--- src/rtl/pc_branch_unit_pkg.sv ---
// Shared constants for the program-counter / branch stage of the 16-bit core.
package pc_branch_unit_pkg;

  localparam int unsigned WIDTH = 16;
  localparam logic [WIDTH-1:0] RESET_PC = 16'h0000;

  typedef enum logic [1:0] {
    BR_EQ = 2'b00,
    BR_NE = 2'b01,
    BR_LT = 2'b10,
    BR_GE = 2'b11
  } br_type_e;

endpackage : pc_branch_unit_pkg

--- src/rtl/pc_branch_unit_branch_cond_eval.sv ---
// Combinational branch-condition evaluation from the ALU flags of a subtract.
module branch_cond_eval
  import pc_branch_unit_pkg::*;
(
  input  logic [1:0] BranchType,
  input  logic       alu_zero,
  input  logic       alu_neg,
  output logic       cond_true
);

  always_comb begin
    cond_true = 1'b0;
    unique case (br_type_e'(BranchType))
      BR_EQ:   cond_true = alu_zero;
      BR_NE:   cond_true = !alu_zero;
      BR_LT:   cond_true = alu_neg;
      BR_GE:   cond_true = !alu_neg;
      default: cond_true = 1'b0;
    endcase
  end

endmodule : branch_cond_eval

--- src/rtl/pc_branch_unit.sv ---
// PC stage: holds PC, OldPC and the branch target, resolves conditional
// branches and flags misaligned PC loads.
module pc_branch_unit #(
  parameter int unsigned      WIDTH    = pc_branch_unit_pkg::WIDTH,
  parameter logic [WIDTH-1:0] RESET_PC = WIDTH'(pc_branch_unit_pkg::RESET_PC)
) (
  input  logic             CLK,
  input  logic             Reset,
  input  logic             PCWrite,
  input  logic             PCSrc,
  input  logic             Branch,
  input  logic [1:0]       BranchType,
  input  logic             IRWrite,
  input  logic [WIDTH-1:0] alu_result,
  input  logic             alu_zero,
  input  logic             alu_neg,
  output logic [WIDTH-1:0] pc,
  output logic [WIDTH-1:0] old_pc,
  output logic [WIDTH-1:0] branch_target,
  output logic             branch_taken,
  output logic             misalign_err,
  output logic [WIDTH-1:0] instr_count
);

  logic             cond_true;
  logic             pc_load_c;
  logic             taken_c;
  logic [WIDTH-1:0] pc_next_c;

  branch_cond_eval u_cond (
    .BranchType (BranchType),
    .alu_zero   (alu_zero),
    .alu_neg    (alu_neg),
    .cond_true  (cond_true)
  );

  // PC source select; a not-taken conditional branch performs no load at all
  always_comb begin
    pc_load_c = 1'b0;
    taken_c   = 1'b0;
    pc_next_c = alu_result;
    if (PCWrite) begin
      if (PCSrc) begin
        pc_next_c = branch_target;
        if (Branch) begin
          pc_load_c = cond_true;
          taken_c   = cond_true;
        end else begin
          pc_load_c = 1'b1;
        end
      end else begin
        pc_load_c = 1'b1;
      end
    end
  end

  always_ff @(posedge CLK or posedge Reset) begin
    if (Reset) begin
      pc            <= RESET_PC;
      old_pc        <= '0;
      branch_target <= '0;
      branch_taken  <= 1'b0;
      misalign_err  <= 1'b0;
      instr_count   <= '0;
    end else begin
      branch_taken <= taken_c;
      if (pc_load_c) begin
        pc <= {pc_next_c[WIDTH-1:1], 1'b0};
        if (pc_next_c[0]) misalign_err <= 1'b1;
      end
      // old_pc samples the pre-update PC of the fetch cycle
      if (IRWrite) begin
        old_pc      <= pc;
        instr_count <= instr_count + WIDTH'(1);
      end
      if (Branch && !PCWrite) branch_target <= alu_result;
    end
  end

endmodule : pc_branch_unit

--- config.mk ---
export PLATFORM = ihp-sg13g2
export DESIGN_NAME = pc_branch_unit
export DESIGN_NICKNAME = d
export VERILOG_FILES = /design/src/rtl/pc_branch_unit_pkg.sv /design/src/rtl/pc_branch_unit_branch_cond_eval.sv /design/src/rtl/pc_branch_unit.sv
export SDC_FILE = /design/constraint.sdc
export NUM_CORES = 1
export LEC_CHECK = 0
export BUFFER_PORTS_ARGS = -buffer_cell sg13g2_buf_2
export CORE_MARGIN = 25
export CORE_UTILIZATION = 55
export CTS_CLUSTER_DIAMETER = 120
export DETAILED_ROUTE_END_ITERATION = 6
export PLACE_DENSITY = 0.92
export SYNTH_ARGS = -nofsm -noshare
export SYNTH_HDL_FRONTEND = slang
export SYNTH_SLANG_ARGS = --single-unit
--- constraint.sdc ---
create_clock -name CLK -period 2.9 [get_ports CLK]
set_input_delay 0.58 -clock CLK [delete_from_list [all_inputs] [get_ports CLK]]
set_output_delay 0.58 -clock CLK [all_outputs]
set_load 0.01 [all_outputs]
==> flow_metrics.env, run 1 <==
export IMPL_ant_nets=0
export IMPL_nFillCells=346
export IMPL_drcViolationCount=0
export IMPL_timing_rr_start="instr_count[0]"
export IMPL_ys_flop_type="dfrbpq_1"
export IMPL_finalCritPeriodShare_pct=48.69
export IMPL_grt_max_degree=17
export IMPL_synth_top_area_share_pct=64.05
export IMPL_core_mm2=0.008491
export IMPL_postCtsHoldBufs=0
export IMPL_cts_tree="built"
export IMPL_die_x_um=144.3
export IMPL_io_buffers=89
export IMPL_grtUsagemetal2_pct=16.31
export IMPL_grt_use_total_pct=6.390
export IMPL_tapCellCount=0
export IMPL_r2r_setup_slack_ps=1710
export IMPL_drv_slew=0
export IMPL_area_growth_pct=24.80
export IMPL_drt_iter0_drc=76
export IMPL_grt_pass1_vias=1866
export IMPL_setup_tns_ps=0
export IMPL_worstHoldPathCells=1
export IMPL_finalWirelength_mm=9.576
export IMPL_powerDensity_mw_per_mm2=408.4
export IMPL_timing_final_ws_setup_ps=1488
export IMPL_critPathKind="in -> reg"
export IMPL_rsz0062_at_grt="false"
export IMPL_end_kind="flip-flop"
export IMPL_first_pass_iters=4
export IMPL_grt_util_metal4_pct=0
export IMPL_path_common_cell="mux2_1"
export IMPL_crit_path_max_fanout=8
export IMPL_syn_area_mm2=0.004895
export IMPL_busiest_layer="Metal2"
export IMPL_synthCells=183
export IMPL_cts_setup_buffers=0
export IMPL_yosys_top_cells_count="dfrbpq_1, mux2_1, xnor2_1"
export IMPL_ctsLongestPathBuffers=2
export IMPL_dp_slack_ps=1225
export IMPL_grt_first_pass_wirelength_mm=14.13
export IMPL_critPathArrivalTime_ps=1620
export IMPL_clk_pin_slew_ps=30
export IMPL_finalSetupViolCount=0
export IMPL_status="finished, violations left"
export IMPL_max_freq_ghz=0.7082
export IMPL_drv_fanout=1
export IMPL_die_h_um=144.3
export IMPL_cpMaxStageDelayCell="buf_1"
export IMPL_ys_warn_count=1
export IMPL_period_minus_slack_ps=1412
export IMPL_via_per_inst=5.754
export IMPL_cp_buffers_inverters=2
export IMPL_irDropWorstVdd_uv=3031
export IMPL_n_antenna_cell=0
export IMPL_std_cell_rows=24
export IMPL_max_cap_viol_count=0
export IMPL_vias=1709
export IMPL_clk_latency_ps=320
export IMPL_skew_ps=1.737
export IMPL_grt_ovfl_total=0
export IMPL_grtUsagemetal3_pct=9.969
export IMPL_antenna_found_initial=0
export IMPL_hp_class="reg -> reg"
export IMPL_io_pins=92
export IMPL_initial_core_util_pct=57.65
export IMPL_ctsResizeCount=0
export IMPL_htree_num_levels=4
export IMPL_critPathMaxStageDelay_ps=290
export IMPL_final_hold_viol_count=0
export IMPL_violations="fanout limit"
export IMPL_syn_area_per_cell_um2=26.75
export IMPL_max_slew_margin_pct=85.66
export IMPL_ys_ff_latch=64
export IMPL_yosysUniqueCellTypes=21
export IMPL_reg2reg_depth=4
export IMPL_start_kind="primary input"
export IMPL_path_cells="buf_2, mux2_1, xor2_1, o21ai_1, buf_1, mux2_1"
export IMPL_cts_sinks=64
export IMPL_cts_buffers=17
export IMPL_yosysTopAreaCell="dfrbpq_1"
export IMPL_fin_area_mm2=0.006109
export IMPL_synth_yosys_seq_area_share_pct=64.05
export IMPL_hold_path_end="instr_count[15]"
export IMPL_yosysMostFrequentCell="dfrbpq_1"
export IMPL_p_leak_nw=201.7
export IMPL_min_from="instr_count[15]"
export IMPL_dpl_instance_area_mm2=0.005717
export IMPL_layout_drive_gt1_share_pct=36.36
export IMPL_dpl_hpwl_mm=7.784
export IMPL_crit_required_ps=3100
export IMPL_cts_root_buf="buf_4"
export IMPL_cp_top_family="multiplexers"
export IMPL_dieArea_mm2=0.02083
export IMPL_nets=325
export IMPL_reg2reg_to="instr_count[15]"
export IMPL_synth_top_cells_by_area="dfrbpq_1, mux2_1, xnor2_1"
export IMPL_gp_congestion=0.5443
export IMPL_worstMarginPinSlew_ps=359.7
export IMPL_wl_per_cell_um=32.24
per-stage QoR:
step | hold WS, ps | std cells | power (mW) | util (%)
4_1_cts | 280.5 | 297 | 2.523 | 71.94
5_1_grt | 288.4 | 297 | 2.598 | 71.94
6_report | 276.3 | 297 | 2.495 | 71.94
2_1_floorplan | 284.1 | 184 | 1.674 | -
3_5_place_dp | 272.0 | 280 | 1.876 | 67.33
3_3_place_gp | 271.1 | 280 | 1.857 | 67.33
flip-flops by register name, indices dropped and copies added, names as in the netlist:
name / flops
branch_taken: 1
branch_target: 16
instr_count: 16
misalign_err: 1
old_pc: 15
pc: 15
power by group:
group	internal [mW]	switching (mW)
clock network	0.414	0.226
registers	1.41	0.0864
logic	0.202	0.158
total	2.02	0.471
how the worst max path moves through the flow:
stage	startpoint	endpoint	slack, ps	cells after the start
floorplan	Reset	branch_taken	990	1
global placement	Reset	old_pc[13]	1270	5
detailed placement	BranchType[1]	pc[7]	1220	6
CTS	BranchType[1]	pc[7]	1520	6
global route	BranchType[1]	pc[7]	1470	6
finish	BranchType[1]	pc[7]	1490	6
layout by cell type, fill, tap and decap left out, drive strengths merged, types with 3 or more instances in the layout:
master,count
mux2,62
dfrbpq,64
xnor2,10
nand2,7
xor2,7
buf,123
nand4,3
inv,4
nand3,3
kinds of logic after synthesis:
logic type	Yosys count	share of synthesized area, %
other	1	0.1483
flip-flops	64	64.05
AND/OR/NAND/NOR	22	4.411
buffers and inverters	14	2.817
multiplexers	62	22.98
AO/OA/AOI/OAI	3	0.5560
XOR/XNOR	17	5.041
worst reg2reg max path: cells and delay by family (launching register included):
kind | cells | stage delay [ps]
AND/OR/NAND/NOR | 3 | 740
XOR/XNOR | 1 | 100
flip-flops | 1 | 230
layout make-up:
type / instances / area [um^2] / area share [%]
inverters: 4 / 21.77 / 0.3564
tie cells: 2 / 14.52 / 0.2376
flip-flops and latches: 64 / 3135 / 51.32
repair buffers: 106 / 930.8 / 15.24
multi-input cells: 104 / 1615 / 26.43
clock buffers: 17 / 391.9 / 6.415
per-layer routing:
metal / routed length (um) / vias up
Metal1: - / 914
Metal3: 4137 / 19
Metal4: 124 / 0
Metal2: 5314 / 776
Metal5: 0 / -
(Power assumes the default switching activity.)
==> run 2: changes to the inputs <==
- CORE_UTILIZATION: 55 -> 46
- PLACE_DENSITY: 0.92 -> 0.82
- clock period: 2.9 -> 1.2 ns (I/O delays scaled with it)
==> run 2 against run 1 <==
The flow still finishes with violations (fanout limit). Cell count rose by 3.0%. Clock power rose by 140%. Flip-flop and latch count did not move. Highest routed layer unchanged. Sequential power rose by 140%. Setup slack got worse by 1400 ps. Clock-buffer cell count did not move. Global-route usage fell by 0.83 points.
==> flow_metrics.env, run 2 (synthesis results as in run 1) <==
export IMPL_status="finished, violations left"
export IMPL_violations="fanout limit"
export IMPL_cts_sinks=64
export IMPL_drcViolationCount=0
export IMPL_critPathArrivalTime_ps=1290
export IMPL_max_slew_margin_pct=90.54
export IMPL_vias=1672
export IMPL_grt_pass1_vias=1930
export IMPL_dpl_hpwl_mm=7.548
export IMPL_final_hold_viol_count=0
export IMPL_io_buffers=89
export IMPL_final_util_pct=61.29
export IMPL_ctsResizeCount=0
export IMPL_hp_class="in -> reg"
export IMPL_clk_pin_slew_ps=30
export IMPL_grt_use_total_pct=5.555
export IMPL_crit_path_max_fanout=6
export IMPL_antenna_found_initial=0
export IMPL_crit_required_ps=1420
export IMPL_power_mw=6.038
export IMPL_wl_per_cell_um=30.08
export IMPL_nets=334
export IMPL_fin_area_mm2=0.006187
export IMPL_drt_iter0_drc=65
export IMPL_gp_congestion=0.5646
export IMPL_clk_latency_ps=330
export IMPL_io_pins=92
export IMPL_initial_core_util_pct=48.49
export IMPL_tapCellCount=0
export IMPL_final_common_cell="buf_2"
export IMPL_dpl_instance_area_mm2=0.005795
export IMPL_die_h_um=153.2
export IMPL_cts_root_buf="buf_4"
export IMPL_area_growth_pct=26.39
export IMPL_seqCellArea_mm2=0.003135
export IMPL_std_cell_rows=26
export IMPL_cts_buffers=17
export IMPL_die_x_um=153.2
export IMPL_htree_num_levels=4
export IMPL_grt_max_degree=17
export IMPL_p_leak_nw=291.0
export IMPL_multiInputGateArea_mm2=0.001615
export IMPL_cts_tree="built"
export IMPL_max_freq_ghz=0.9339
export IMPL_layout_drive_gt1_share_pct=37.58
export IMPL_grt_ovfl_total=0
export IMPL_reg_top3="branch_target: 16 flops, instr_count: 16 flops"
export IMPL_via_per_inst=5.464
export IMPL_drv_fanout=1
export IMPL_powerDensity_mw_per_mm2=975.9
export IMPL_max_cap_viol_count=0
export IMPL_cts_setup_buffers=0
export IMPL_start_kind="flip-flop"
export IMPL_irDropWorstVdd_uv=11210
export IMPL_nFillCells=498
export IMPL_critPathKind="reg -> reg"
export IMPL_finalWirelength_mm=9.203
export IMPL_dieArea_mm2=0.02346
export IMPL_grt_first_pass_wirelength_mm=13.74
export IMPL_worstMarginPinSlew_ps=237.3
export IMPL_period_minus_slack_ps=1071
export IMPL_ctsLongestPathBuffers=2
export IMPL_ant_nets=0
export IMPL_postCtsHoldBufs=0
export IMPL_finalCritPeriodShare_pct=89.24
export IMPL_first_pass_iters=4
export IMPL_end_kind="flip-flop"
export IMPL_n_antenna_cell=0
export IMPL_drv_slew=0
export IMPL_skew_ps=2.114
export IMPL_rsz0062_at_grt="false"
export IMPL_core_mm2=0.01010
export IMPL_finalSetupViolCount=0
export IMPL_layout_common_cells="buf_2, dfrbpq_1, mux2_1"
[run 2: cell count changes in the layout (fill, tap and decap cells not counted), sizes merged]
cell / delta
buf: +9
[run 2: worst max-delay path, cell delays in order (launching register included)]
cell and delay, ps:
dfrbpq_1 220, nand4_1 120, buf_1 160, nor4_2 220
nand3_1 140, xnor2_1 100
[run 2: path summary, 6_finish.rpt]
check,start,end,slack (ps),depth (start not counted)
min reg2reg,instr_count[15],instr_count[15],280,1
max reg2reg,instr_count[1],instr_count[15],130,5
max,instr_count[1],instr_count[15],130,5
max in group asynchronous,Reset,instr_count[14],630,4
min in group asynchronous,Reset,old_pc[6],130,2
min,PCWrite,branch_taken,80,2
[run 2: where the power goes]
part	switching (mW)	total [mW]	internal (mW)
Sequential	0.194	3.60	3.40
Clock	0.559	1.56	1.00
Combinational	0.378	0.878	0.499
Total	1.13	6.04	4.91
[run 2: final cells by class]
| class | instances | area share (%) |
|---|---|---|
| flip-flops and latches | 64 | 50.67 |
| multi-input cells | 104 | 26.10 |
| repair buffers | 115 | 16.28 |
| clock buffers | 17 | 6.334 |
| inverters | 4 | 0.3812 |
| tie cells | 2 | 0.2346 |
[run 2: per-layer routing]
metal	wire length, um	global-route usage (%)	vias to the layer above
Metal5	0	0	-
Metal2	4623	12.84	729
Metal1	-	-	937
Metal4	29	0	0
Metal3	4550	9.696	6
[run 2: metrics by stage]
step	setup TNS, ps	cells	hold WS, ps	setup slack (ps)
after floorplan	0	184	284.1	34.60
after detailed placement	-11.18	289	272.4	-5.540
after CTS	0	306	73.15	115.3
after global placement	0	289	272.5	21.18
final	0	306	80.37	129.2
after global routing	0	306	58.11	60.92
